### config.mk
export PLATFORM = asap7
export DESIGN_NAME = rect_cyl_seq_ctrl_flat
export DESIGN_NICKNAME = d
export VERILOG_FILES = /design/src/rtl/rect_cyl_seq_ctrl_if.sv /design/src/rtl/rect_cyl_seq_ctrl.sv /design/src/flat_wrapper.sv
export SDC_FILE = /design/constraint.sdc
export NUM_CORES = 1
export LEC_CHECK = 0
export BUFFER_PORTS_ARGS = -buffer_cell BUFx2_ASAP7_75t_R
export CORE_MARGIN = 2.5
export CORE_UTILIZATION = 52
export CORNER = TC
export CTS_CLUSTER_SIZE = 40
export DETAILED_ROUTE_END_ITERATION = 8
export MAX_ROUTING_LAYER = M5
export PLACE_DENSITY = 0.83
export REMOVE_ABC_BUFFERS = 1
export SLEW_MARGIN = 10
export SYNTH_ARGS = -nofsm -noshare
export SYNTH_HDL_FRONTEND = slang
export SYNTH_SLANG_ARGS = --single-unit
### constraint.sdc
# times in ps, capacitances in fF
create_clock -name clk -period 771 [get_ports clk]
set_clock_uncertainty 20 [all_clocks]
set_input_delay 115.65 -clock clk [delete_from_list [all_inputs] [get_ports clk]]
set_output_delay 115.65 -clock clk [all_outputs]
set_load 2 [all_outputs]
### src/rtl/rect_cyl_seq_ctrl_if.sv
`default_nettype none
// ----------------------------------------------------------------------------
// rect_cyl_seq_ctrl_if : request/result handshake bundle for rect_cyl_seq_ctrl
// Rev 1.0 - initial release
// ----------------------------------------------------------------------------
interface rect_cyl_seq_ctrl_if #(
  parameter int W = 8
);
  logic         ena;
  logic         in_valid;
  logic         in_ready;
  logic [W-1:0] x;
  logic [W-1:0] y;
  logic         out_valid;
  logic         out_ready;
  logic [W-1:0] r;
  logic [W-1:0] theta;
  logic         busy;

  modport master (
    output ena, in_valid, x, y, out_ready,
    input  in_ready, out_valid, r, theta, busy
  );

  modport slave (
    input  ena, in_valid, x, y, out_ready,
    output in_ready, out_valid, r, theta, busy
  );
endinterface
`default_nettype wire

### src/rtl/rect_cyl_seq_ctrl.sv
`default_nettype none
// ----------------------------------------------------------------------------
// rect_cyl_seq_ctrl : sequenced (x,y) -> (r, theta code) converter,
//                     bit-serial square root followed by restoring divider
// Rev 1.0 - initial release
// ----------------------------------------------------------------------------
module rect_cyl_seq_ctrl #(
  parameter int W     = 8,
  parameter int DEG45 = 45,
  parameter int DEG90 = 90
) (
  input  wire logic           clk,
  input  wire logic           rst_n,
  rect_cyl_seq_ctrl_if.slave  bus
);
  localparam int SW = 2*W + 2;           // x^2+y^2 needs 2W+1 bits; padded to whole bit pairs
  localparam int RW = W + 4;             // root remainder incl. 2-bit shift headroom
  localparam int DW = W + 6;             // dividend x*DEG45
  localparam int CW = $clog2(W + 6);

  localparam logic [2:0] S_IDLE = 3'd0;
  localparam logic [2:0] S_LOAD = 3'd1;
  localparam logic [2:0] S_SQRT = 3'd2;
  localparam logic [2:0] S_DIV  = 3'd3;
  localparam logic [2:0] S_DONE = 3'd4;

  localparam logic [W-1:0] c_max   = {W{1'b1}};
  localparam logic [W-1:0] c_deg90 = W'(DEG90);

  logic [2:0]    r_state;
  logic [W-1:0]  r_x, r_y;
  logic [SW-1:0] r_sum;
  logic [RW-1:0] r_rem;
  logic [W:0]    r_root;
  logic [DW-1:0] r_dvd;                  // dividend bits shift out, quotient bits shift in
  logic [W-1:0]  r_drem;
  logic [CW-1:0] r_cnt;
  logic [W-1:0]  r_r, r_theta;

  logic [RW-1:0] w_rem_sh, w_trial, w_rem_nxt;
  logic          w_ge;
  logic [W:0]    w_drem_sh, w_ddiff;
  logic          w_dge;
  logic [DW-1:0] w_q;
  logic [W-1:0]  w_r_sat, w_theta;

  assign w_rem_sh  = RW'({r_rem, r_sum[SW-1:SW-2]});
  assign w_trial   = RW'({r_root, 2'b01});
  assign w_ge      = (w_rem_sh >= w_trial);
  assign w_rem_nxt = w_ge ? (w_rem_sh - w_trial) : w_rem_sh;

  assign w_drem_sh = {r_drem, r_dvd[DW-1]};
  assign w_ddiff   = w_drem_sh - {1'b0, r_y};
  assign w_dge     = (w_drem_sh >= {1'b0, r_y});
  assign w_q       = {r_dvd[DW-2:0], w_dge};

  assign w_r_sat   = r_root[W] ? c_max : r_root[W-1:0];
  assign w_theta   = (r_y == '0) ? ((r_x == '0) ? '0 : c_deg90)
                   : ((|w_q[DW-1:W]) ? c_max : w_q[W-1:0]);

  assign bus.in_ready  = bus.ena && (r_state == S_IDLE);
  assign bus.out_valid = (r_state == S_DONE);
  assign bus.busy      = (r_state != S_IDLE);
  assign bus.r         = r_r;
  assign bus.theta     = r_theta;

  always_ff @(posedge clk or negedge rst_n) begin
    if (!rst_n) begin
      r_state <= S_IDLE;
      r_x     <= '0;
      r_y     <= '0;
      r_sum   <= '0;
      r_rem   <= '0;
      r_root  <= '0;
      r_dvd   <= '0;
      r_drem  <= '0;
      r_cnt   <= '0;
      r_r     <= '0;
      r_theta <= '0;
    end else if (bus.ena) begin
      case (r_state)
        S_IDLE: begin
          if (bus.in_valid) begin
            r_x     <= bus.x;
            r_y     <= bus.y;
            r_state <= S_LOAD;
          end
        end
        S_LOAD: begin
          r_sum   <= SW'(r_x) * SW'(r_x) + SW'(r_y) * SW'(r_y);
          r_dvd   <= DW'(r_x) * DW'(DEG45);
          r_rem   <= '0;
          r_root  <= '0;
          r_drem  <= '0;
          r_cnt   <= '0;
          r_state <= S_SQRT;
        end
        S_SQRT: begin
          r_sum  <= {r_sum[SW-3:0], 2'b00};
          r_rem  <= w_rem_nxt;
          r_root <= {r_root[W-1:0], w_ge};
          if (r_cnt == CW'(W)) begin
            r_cnt   <= '0;
            r_state <= S_DIV;
          end else begin
            r_cnt <= r_cnt + 1'b1;
          end
        end
        S_DIV: begin
          // divide-by-zero still runs the full length so latency never varies
          r_drem <= W'(w_dge ? w_ddiff : w_drem_sh);
          r_dvd  <= w_q;
          if (r_cnt == CW'(W + 5)) begin
            r_r     <= w_r_sat;
            r_theta <= w_theta;
            r_state <= S_DONE;
          end else begin
            r_cnt <= r_cnt + 1'b1;
          end
        end
        S_DONE: begin
          if (bus.out_ready) r_state <= S_IDLE;
        end
        default: r_state <= S_IDLE;
      endcase
    end
  end
endmodule
`default_nettype wire

### src/flat_wrapper.sv
// flat-port wrapper written by rule: the top's interface ports become plain ports
module rect_cyl_seq_ctrl_flat 
#(
  parameter int W     = 8,
  parameter int DEG45 = 45,
  parameter int DEG90 = 90
)
  (clk, rst_n, bus_ena, bus_in_valid, bus_x, bus_y, bus_out_ready, bus_in_ready, bus_out_valid, bus_r, bus_theta, bus_busy);
  rect_cyl_seq_ctrl_if #(.W(W)) bus_i ();
  input  wire logic clk;
  input  wire logic rst_n;
  input wire logic [$bits(bus_i.ena)-1:0] bus_ena;
  input wire logic [$bits(bus_i.in_valid)-1:0] bus_in_valid;
  input wire logic [$bits(bus_i.x)-1:0] bus_x;
  input wire logic [$bits(bus_i.y)-1:0] bus_y;
  input wire logic [$bits(bus_i.out_ready)-1:0] bus_out_ready;
  output wire logic [$bits(bus_i.in_ready)-1:0] bus_in_ready;
  output wire logic [$bits(bus_i.out_valid)-1:0] bus_out_valid;
  output wire logic [$bits(bus_i.r)-1:0] bus_r;
  output wire logic [$bits(bus_i.theta)-1:0] bus_theta;
  output wire logic [$bits(bus_i.busy)-1:0] bus_busy;
  assign bus_i.ena = bus_ena;
  assign bus_i.in_valid = bus_in_valid;
  assign bus_i.x = bus_x;
  assign bus_i.y = bus_y;
  assign bus_i.out_ready = bus_out_ready;
  assign bus_in_ready = bus_i.in_ready;
  assign bus_out_valid = bus_i.out_valid;
  assign bus_r = bus_i.r;
  assign bus_theta = bus_i.theta;
  assign bus_busy = bus_i.busy;
  rect_cyl_seq_ctrl #(.W(W), .DEG45(DEG45), .DEG90(DEG90)) u_core (.clk(clk), .rst_n(rst_n), .bus(bus_i));
endmodule
==> results of run 1 <==
## sequential cells by signal, summed over array words and instances (netlist names), 8 cells and up
register,flops
u_core.bus.r,8
u_core.r_y,8
u_core.r_sum,18
u_core.r_dvd,14
u_core.bus.theta,8
u_core.r_rem,10
u_core.r_root,9
u_core.r_drem,8
u_core.r_x,8
## worst min path at each step
stage / from / end / cells past startpoint
floorplan: u_core.r_sum[0] / u_core.r_sum[0] / 1
global route: bus_y[3] / u_core.r_y[3] / 2
finish: u_core.r_sum[0] / u_core.r_sum[0] / 1
CTS: u_core.r_sum[0] / u_core.r_sum[0] / 1
global placement: u_core.r_sum[1] / u_core.r_sum[1] / 1
detailed placement: u_core.r_sum[0] / u_core.r_sum[0] / 1
## repair_timing
item,4_1_cts,5_1_grt
gates resized for setup,3,2
cloned,0,0
setup buffers,6,9
pin swaps,24,11
setup endpoints to repair,7,9
## through the flow
step / cells / hold WS [ps]
floorplan: 1114 / 34.4
global placement: 1321 / 36.1
detailed placement: 1321 / 36.7
CTS: 1342 / 35.2
global route: 1350 / 34.9
finish: 1350 / 35.7
## worst max-delay path: stages, from the launching register on
cell	delay, ps
DFFASRHQNx1	69
NOR2x1	20
XNOR2x2	41
XNOR2x2	32
FAx1	60
FAx1	77
FAx1	54
INVx1	22
FAx1	46
INVx1	19
FAx1	69
INVx1	28
FAx1	30
MAJx2	35
MAJx2	27
OA21x2	30
OR2x2	25
AO221x1	33
AO21x1	22
OA211x2	34
## cell families (layout without fill, tap and decap cells)
| family | Yosys count | after routing | share of synthesized area |
|---|---|---|---|
| buf+inv | 246 | 294 | 0.0925 |
| fa+ha+maj | 109 | 109 | 0.139 |
| other cells | 1 | 98 | 0.000312 |
| flops | 98 | 98 | 0.265 |
| simple gates | 293 | 293 | 0.189 |
| compound gates | 223 | 223 | 0.182 |
| xor+xnor | 115 | 115 | 0.132 |
## Yosys cell counts (2+ instances only)
library cell  instances  area share
AND2x2               40       0.025
AND3x1               27       0.017
AND4x1                5      0.0036
AND5x1                4      0.0033
AO21x1               62       0.039
AO221x1               4      0.0042
AO221x2               3      0.0034
AO22x1               11       0.010
AO32x1               11      0.0092
AOI21x1              36       0.030
AOI221x1              3      0.0044
AOI22x1               2      0.0021
BUFx2                64       0.033
BUFx6f                2      0.0021
DFFASRHQNx1          98        0.27
FAx1                 70        0.10
INVx1               177       0.055
MAJx2                39       0.037
NAND2x1              44       0.027
NAND3x1               2      0.0023
NOR2x1               73       0.046
NOR3x1                3      0.0034
OA211x2              35       0.029
OA21x2               23       0.017
OA22x2                4      0.0042
OA31x2                2      0.0031
OAI21x1               9      0.0075
OAI22x1              15       0.016
OR2x2                35       0.022
OR3x1                44       0.027
OR4x1                12      0.0087
OR5x1                 2      0.0017
XNOR2x1               3      0.0037
XNOR2x2              83       0.095
XOR2x2               29       0.033
## layout by cell type (no fill, tap or decap), types with 44 or more instances in the layout
cell	netlist	routed
INVx1	177	177
DFFASRHQNx1	98	98
TIEHIx1	1	98
OR3x1	44	44
AO21x1	62	62
BUFx3	1	57
NAND2x1	44	44
NOR2x1	73	72
FAx1	70	70
XNOR2x2	83	83
## layer usage
metal,vias up,global-route usage,part of all wire
M7,-,-,0
M6,0,-,0
M5,0,0.00797,0.0083
M4,32,0.0198,0.13
M3,616,0.149,0.53
M2,5413,0.162,0.34
M1,3559,-,-
## cell type report
cell class                      count  area, um^2
Clock buffer                       10        1.09
Inverter                          178        7.80
Sequential cell                    98        37.1
Tap cell                          120        3.50
Clock inverter                      5       0.671
Fill cell                        1281         112
Tie cell                           98        4.29
Multi-Input combinational cell    740        90.0
Timing Repair Buffer              101        8.60
==> results by group, run 1 <==
Final layout
  – Fin area: 153 um^2
  – Share of cells above drive strength 1: 0.338
  – Antenna cells: 0
  – Nets: 1,317
  – Area Overhead vs Synth: 9.28%
  – Final Util: 0.578

Hold path
  – Hold Path Class: flip-flop to flip-flop

Setup path
  – Critical R2R Capture: u_core.r_sum[15]
  – Data arrival, critical path: 846 ps
  – Reg-to-reg startpoint: u_core.r_x[2]
  – R2R cell count: 19
  – Crit Path Class: flip-flop to flip-flop
  – Worst setup SP type: flip-flop
  – Required @ worst endpoint: 813 ps
  – CP endpoint: u_core.r_sum[15]
  – Peak fanout along the critical path: 5
  – CP Capture Type: flip-flop
  – Critical path startpoint: u_core.r_x[2]
  – FF-to-FF setup slack: -33 ps

Clocking
  – Hold Buf Count CTS: 0
  – TritonCTS sink count: 98
  – H-tree Lvls: 3
  – Worst-path clk slew: 29 ps
  – CTS root buffer: BUFx4
  – Worst-case clock buffer depth: 2
  – CTS Buf Count: 9
  – CTS tree: done
  – Clk Latency, worst-skew pair: 70 ps

Detailed routing
  – Routed WL: 2.65 mm
  – DRC: 0
  – Detailed Route Iter0 Violations: 282
  – WL/cell: 1.97 um
  – M3 Wirelength: 1.40 mm
  – Via/cell ratio: 7.13
  – Pre-antenna DRT Iters: 4
  – Vias: 9,620
  – Final ANT Viol Nets: 0
  – WL M4: 338 um
  – DRT M2 WL: 889 um

Timing
  – Slew Viols, Final: 0
  – Final worst slack: -33.1 ps
  – Slew @ Worst Pin: 242 ps
  – Final period util: 1.04
  – Hold Vio Cnt, Final: 0
  – Tmin final: 804 ps
  – Top achievable clock speed: 1240 MHz
  – RSZ-0062 raised after global routing: true
  – Setup violators final: 6
  – Slew headroom: 0.245
  – Final setup TNS: -129 ps

Yosys
  – Synth Area per Inst: 0.129 um^2
  – Post-Syn Instances: 1,085
  – Distinct cells, synth: 44
  – Post-Syn Area: 140 um^2
  – Sequential cell area fraction in the yosys report: 0.265
  – FFs w/ async S/R, synth: 1.00
  – FF+latch count, synth: 98
  – Top_reg_cell synth: DFFASRHQNx1
  – Synth Warn #: 1

Status
  – Status: finished, violations left
  – Violated checks: setup timing

Place
  – DP HPWL: 2.12 mm
  – Dpl cell area: 150 um^2
  – Final RePlAce weighted congestion: 0.628
  – Port buffer count: 39
  – Setup slack at placement: -41.0 ps

Global route
  – Grt total ovfl: 0
  – Gr usage total: 0.0914
  – Vias in the first global route: 8,864
  – Global-route wire length before repair: 4.34 mm
  – Largest net degree at the start of global routing: 59

Job
  – Maxcap violations: 0

Die
  – IO Count: 40
  – Initial Util: 0.529
  – CORE AREA: 265 um^2
  – Full die area: 459 um^2
  – # rows: 60
  – Die X: 21.4 um
  – Die height: 21.4 um
Power of run 1 is not shown: default switching activity piles up to over one toggle a cycle in this logic, so the estimate is an artifact.
==> inputs of run 2 (changes only) <==
ABC_AREA = 1   (was default)
==> run 2 against run 1 <==
  * The flow now finishes without violations
  * Wire length up 0.83%
  * Register-to-register slack gained 43 ps
  * Worst setup slack improved by 43 ps
  * Critical endpoint is now u_core.r_sum[14]
==> results by group, run 2 <==
Clocking
  – Worst-case clock buffer depth: 2 (unchanged)
  – CTS root buffer: BUFx4
  – Worst-path clk slew: 34 ps (+5 ps)
  – Clk Latency, worst-skew pair: 70 ps (about the same)
  – TritonCTS sink count: 98 (unchanged)
  – CTS tree: done
  – Hold Buf Count CTS: 0 (unchanged)
  – CTS Buf Count: 9 (unchanged)
  – H-tree Lvls: 3 (unchanged)

Yosys
  – Post-synth top area share: 0.269 (+0.00355)
  – Most frequent cell after synthesis: INVx1
  – Area contributors post-synth: DFFASRHQNx1 (27%), FAx1 (10%), XOR2x2 (7.7%)
  – Post-Syn Area: 138 um^2 (-1.3%)
  – Area fraction in compound gates after synthesis: 0.238 (+0.0557)
  – Simple-Gate Fraction of Synth Area: 0.189 (-0.000314)
  – Xor and xnor fraction of the mapped netlist area: 0.101 (-0.0308)
  – FFs w/ async S/R, synth: 1.00 (unchanged)
  – Distinct cells, synth: 40 (-9.1%)
  – Top_reg_cell synth: DFFASRHQNx1
  – Post-Syn Instances: 1,111 (+2.4%)
  – FF+latch count, synth: 98 (unchanged)
  – Yosys top cell by area: DFFASRHQNx1
  – Largest family of logic cells by synthesized area: compound AO/OA/AOI/OAI gates
  – Commonest cells in the netlist: INVx1 (196), AO21x1 (120), NOR2x1 (104)
  – Sequential cell area fraction in the yosys report: 0.269 (+0.00355)
  – Synth Area per Inst: 0.124 um^2 (-3.6%)
  – Adder-cell area share of the yosys netlist: 0.106 (-0.0323)
  – Synth Warn #: 1 (unchanged)

Final layout
  – Top Registers: u_core.r_sum (18), u_core.r_dvd (14), u_core.r_rem (10)
  – Area Overhead vs Synth: 9.64%
  – Most common cell after layout, fill and taps aside: INVx1
  – Antenna cells: 0 (unchanged)
  – Filler instances: 1,351 (+5.5%)
  – Nets: 1,355 (+2.9%)
  – Most frequent cells in the layout: INVx1 (192), AO21x1 (119), NOR2x1 (101), DFFASRHQNx1 (98), TIEHIx1 (98)
  – Largest reg by FF count: u_core.r_sum
  – Share of cells above drive strength 1: 0.259 (-0.0790)
  – Number of non-filler instances in the completed layout: 1,387 (+2.7%)
  – Max reg flops: 18 (unchanged)

Detailed routing
  – Pre-antenna DRT Iters: 6 (+2)
  – Vias: 9,694 (+0.77%)
  – Detailed Route Iter0 Violations: 185 (-34%)
  – DRC: 0 (unchanged)
  – Via/cell ratio: 6.99 (-1.9%)
  – Final ANT Viol Nets: 0 (unchanged)
  – Routed WL: 2.68 mm (+0.83%)
  – WL/cell: 1.93 um (-1.9%)

Status
  – Status: complete, no violations

Timing
  – Hold Vio Cnt, Final: 0 (unchanged)
  – RSZ-0062 raised after global routing: true
  – Slew headroom: 0.289 (+0.0435)
  – Tmin final: 761 ps (-43.5 ps)
  – Final period util: 0.987 (-0.0564)
  – Slew Viols, Final: 0 (unchanged)
  – Slew @ Worst Pin: 228 ps (-13.9 ps)
  – Setup violators final: 0 (-6)
  – Top achievable clock speed: 1310 MHz (+5.7%)

Job
  – Maxcap violations: 0 (unchanged)

Setup path
  – Required @ worst endpoint: 802 ps (-10 ps)
  – Worst setup SP type: flip-flop
  – Data arrival, critical path: 792 ps (-54 ps)
  – Crit path largest cell delay: 73 ps (-4 ps)
  – CP Capture Type: flip-flop
  – Most frequent CP cell: FAx1
  – Crit Path Class: flip-flop to flip-flop
  – Slowest-stage cell, CP: FAx1
  – Peak fanout along the critical path: 3 (-2)

Global route
  – Gr usage total: 0.0929 (+0.00143)
  – Largest net degree at the start of global routing: 66 (+12%)
  – Global-route wire length before repair: 4.36 mm (+0.48%)
  – Vias in the first global route: 8,842 (-0.25%)
  – Grt total ovfl: 0 (unchanged)

Die
  – Full die area: 454 um^2 (-1.0%)
  – # rows: 59 (-1.7%)
  – Initial Util: 0.534 (+0.00538)
  – IO Count: 40 (unchanged)
  – Die X: 21.3 um (-0.50%)
  – CORE AREA: 259 um^2 (-2.3%)
  – Die height: 21.3 um (-0.50%)

Hold path
  – Hold Path Class: flip-flop to flip-flop

Place
  – Port buffer count: 39 (unchanged)
  – Final RePlAce weighted congestion: 0.686 (+9.2%)
  – DP HPWL: 2.17 mm (+2.3%)
  – Cells after DPL: 1,355 (+2.6%)
[run 2: cell type report]
cell class,instances,area [um^2],area share
multi-input cells,760,87.9,0.580
flip-flops and latches,98,37.1,0.245
inverters,207,9.32,0.0615
repair buffers,90,7.44,0.0491
tie cells,98,4.29,0.0283
well taps,118,3.44,0.0227
clock inverters,7,1.15,0.00760
clock buffers,9,0.919,0.00606
[run 2: per-stage QoR]
step                worst slack [ps]  hold WS (ps)  TNS (ps)  instance area [um^2]  utilization
CTS                            -1.78          35.0     -1.78                   151        0.584
floorplan                      -28.3          34.5      -102                   138            -
global placement                4.45          36.4         0                   148        0.571
finish                          10.4          34.9         0                   152        0.585
detailed placement             -24.9          36.6     -58.6                   148        0.571
global route                   -24.0          36.1      -117                   152        0.585
[run 2: kinds of logic (layout without fill, tap and decap cells)]
kind of cell | Yosys count | count (layout)
fa+ha+maj | 73 | 73
buf+inv | 252 | 313
simple gates | 289 | 289
xor+xnor | 87 | 87
flops | 98 | 98
compound gates | 311 | 311
other cells | 1 | 98
[run 2: repair_timing]
item	CTS	global route
resized for setup	11	1
pin swaps	25	22
setup buffers	13	4
endpoints found under the setup margin	4	8
[run 2: worst paths after layout]
check                                 startpoint                to  slack, ps  depth (start not counted)
worst max-delay path               u_core.r_x[5]  u_core.r_sum[14]         10                         25
worst min-delay path            u_core.r_sum[15]  u_core.r_sum[17]         35                          1
worst max register to register     u_core.r_x[5]  u_core.r_sum[14]         10                         25
worst min register to register  u_core.r_sum[15]  u_core.r_sum[17]         35                          1
max in group asynchronous                  rst_n   u_core.r_cnt[1]        521                          2
min in group asynchronous                  rst_n  u_core.r_root[1]         46                          1
[run 2: worst max-delay path, delay by kind of cell (launching register included)]
family                     cells  cell delay, ps
AOI/OAI and AO/OA              5              83
adders and majority gates      6             322
buffers and inverters          9             173
DFF                            1              67
and+or+nand+nor                5              75
[run 2: metal layers]
metal / track usage / wire [um] / vias to the layer above
M1: - / - / 3595
M2: 0.159 / 883 / 5440
M3: 0.154 / 1410 / 608
M4: 0.0193 / 332 / 51
M5: 0.0114 / 45 / 0
M6: - / 0 / 0
M7: - / 0 / -
Power of run 2 is left out for the same reason.
==> inputs of run 3 (changes only) <==
MAX_ROUTING_LAYER = default   (was M5)
==> run 3 against run 2 <==
  * The flow now finishes with violations (setup timing)
  * Design area up 0.48%
  * Critical path type unchanged
  * Sequential share of layout area down 0.12 points
  * Worst hold slack worse by 9.3 ps
  * Largest cell class unchanged
  * Sequential cell count unchanged
  * Worst setup slack worse by 14 ps
  * Highest routed layer unchanged
  * Non-clock buffer count up 4
  * Critical endpoint is now u_core.r_sum[15]
  * Die area unchanged
  * Cell count up 0.29%
==> results by group, run 3 (synthesis results as in run 2) <==
Status
  – Status: finished, violations left
  – Violated checks: setup timing

Detailed routing
  – Vias: 9,800 (+1.1%)
  – Detailed Route Iter0 Violations: 270 (+46%)
  – Routed WL: 2.68 mm (+0.19%)
  – WL/cell: 1.93 um (-0.10%)
  – Uppermost routed layer: M5
  – Final ANT Viol Nets: 0 (unchanged)
  – WL M4: 332 um (unchanged)
  – DRC: 0 (unchanged)
  – M3 Wirelength: 1.43 mm (+0.92%)
  – DRT M2 WL: 885 um (+0.23%)
  – Via/cell ratio: 7.05 (+0.80%)
  – Pre-antenna DRT Iters: 4 (-2)

Clocking
  – CTS root buffer: BUFx4
  – Worst-case clock buffer depth: 2 (unchanged)
  – CTS tree: done
  – TritonCTS sink count: 98 (unchanged)
  – Clk Latency, worst-skew pair: 73 ps (+2 ps)
  – Hold Buf Count CTS: 0 (unchanged)
  – H-tree Lvls: 3 (unchanged)
  – Worst-path clk slew: 39 ps (+5 ps)
  – CTS Buf Count: 9 (unchanged)

Setup path
  – Worst setup SP type: flip-flop
  – Peak fanout along the critical path: 3 (unchanged)
  – Critical path depth: 21 (-16%)
  – Slowest-stage cell, CP: FAx1
  – Crit Path Class: flip-flop to flip-flop
  – CP Buf/Inv Count: 4 (-5)
  – Crit path largest cell delay: 83 ps (+11 ps)
  – Critical Path, Cell by Cell: NOR2x1 > XOR2x2 > XOR2x2 > FAx1 > FAx1 > FAx1 > INVx1 > FAx1 > INVx1 > FAx1 > INVx1 > FAx1 > INVx1 > AO21x1 > AOI21x1 > OAI21x1 > AOI21x1 > OAI21x1 > XOR2x2 > NOR2x1 > OAI21x1
  – Most frequent CP cell: FAx1
  – Data arrival, critical path: 807 ps (+15 ps)
  – R2R cell count: 21 (-16%)
  – Delay-heaviest family, CP: adder cells
  – Required @ worst endpoint: 803 ps (about the same)
  – CP Capture Type: flip-flop

Job
  – Maxcap violations: 0 (unchanged)

Final layout
  – Share of cells above drive strength 1: 0.263 (+0.00390)
  – Most common cell after layout, fill and taps aside: INVx1
  – Max reg flops: 18 (unchanged)
  – Nets: 1,359 (+0.30%)
  – Fin area: 152 um^2 (+0.48%)
  – Top Registers: u_core.r_sum (18), u_core.r_dvd (14), u_core.r_rem (10)
  – Area Overhead vs Synth: 10.2%
  – Most frequent cells in the layout: INVx1 (192), AO21x1 (119), NOR2x1 (102), DFFASRHQNx1 (98), TIEHIx1 (98)
  – Final Util: 0.588 (+0.00282)
  – Largest reg by FF count: u_core.r_sum
  – Antenna cells: 0 (unchanged)

Die
  – Die X: 21.3 um (unchanged)
  – Die height: 21.3 um (unchanged)
  – Full die area: 454 um^2 (unchanged)
  – CORE AREA: 259 um^2 (unchanged)
  – Initial Util: 0.534 (unchanged)
  – # rows: 59 (unchanged)
  – IO Count: 40 (unchanged)

Place
  – Final RePlAce weighted congestion: 0.609 (-11%)
  – Port buffer count: 39 (unchanged)
  – Dpl cell area: 148 um^2 (unchanged)
  – DP HPWL: 2.16 mm (-0.32%)

Timing
  – Final worst slack: -3.86 ps (-14.2 ps)
  – Final period util: 1.01 (+0.0185)
  – Slew @ Worst Pin: 229 ps (+1.57 ps)
  – Setup violators final: 1 (+1)
  – RSZ-0062 raised after global routing: true
  – Top achievable clock speed: 1290 MHz (-1.8%)
  – Slew headroom: 0.284 (-0.00490)
  – Hold Vio Cnt, Final: 0 (unchanged)
  – Slew Viols, Final: 0 (unchanged)
  – Tmin final: 775 ps (+14.2 ps)

Global route
  – Gr usage total: 0.0709 (-0.0219)
  – Vias in the first global route: 8,939 (+1.1%)
  – Global-route wire length before repair: 4.37 mm (about the same)
  – Grt total ovfl: 0 (unchanged)
  – Largest net degree at the start of global routing: 68 (+3.0%)

Hold path
  – Hold Path Class: input port to async pin
run 3: cell types whose count changed in the layout (fill, tap and decap cells not counted), moves of 2 or more:
cell | before | now
NAND2x1 | 60 | 57
BUFx3 | 49 | 54
BUFx4f | 2 | 0
NAND2x2 | 1 | 4
run 3: cell type report:
class | count | area (um^2)
Clock buffer | 9 | 0.919
Clock inverter | 7 | 1.41
Fill cell | 1307 | 107
Inverter | 207 | 9.32
Multi-Input combinational cell | 760 | 88.0
Sequential cell | 98 | 37.1
Tap cell | 118 | 3.44
Tie cell | 98 | 4.29
Timing Repair Buffer | 94 | 7.79
run 3: repair_timing:
action                                 in CTS  in global routing
setup endpoints to repair                   5                  8
endpoints found under the hold margin       0                  0
resized for setup                           3                 11
pin swaps                                   8                 16
setup buffers                               6                 16
run 3: final timing paths:
| check | start | end | slack [ps] |
|---|---|---|---|
| min in group clk | u_core.r_sum[1] | u_core.r_sum[1] | 35 |
| hold / removal | rst_n | u_core.r_rem[9] | 26 |
| max in group asynchronous | rst_n | u_core.r_x[0] | 549 |
| hold reg to reg | u_core.r_sum[1] | u_core.r_sum[1] | 35 |
| setup / recovery | u_core.r_x[2] | u_core.r_sum[15] | -4 |
| setup reg to reg | u_core.r_x[2] | u_core.r_sum[15] | -4 |
run 3: per-layer routing:
| metal | vias up | GRT usage |
|---|---|---|
| M2 | 5512 | 0.160 |
| M7 | - | 0 |
| M6 | 0 | 0 |
| M4 | 43 | 0.0179 |
| M5 | 0 | 0.00972 |
| M3 | 641 | 0.154 |
| M1 | 3604 | - |
run 3: per-stage QoR:
| stage | worst slack (ps) | cells | TNS, ps | hold WS [ps] |
|---|---|---|---|---|
| finish | -3.86 | 1391 | -3.86 | 25.5 |
| floorplan | -28.3 | 1163 | -102 | 34.5 |
| CTS | -8.40 | 1377 | -14.6 | 27.4 |
| global route | -44.0 | 1391 | -172 | 25.2 |
| detailed placement | -19.4 | 1355 | -54.9 | 36.7 |
| global placement | 5.22 | 1355 | 0 | 36.5 |
Power of run 3 is left out for the same reason.
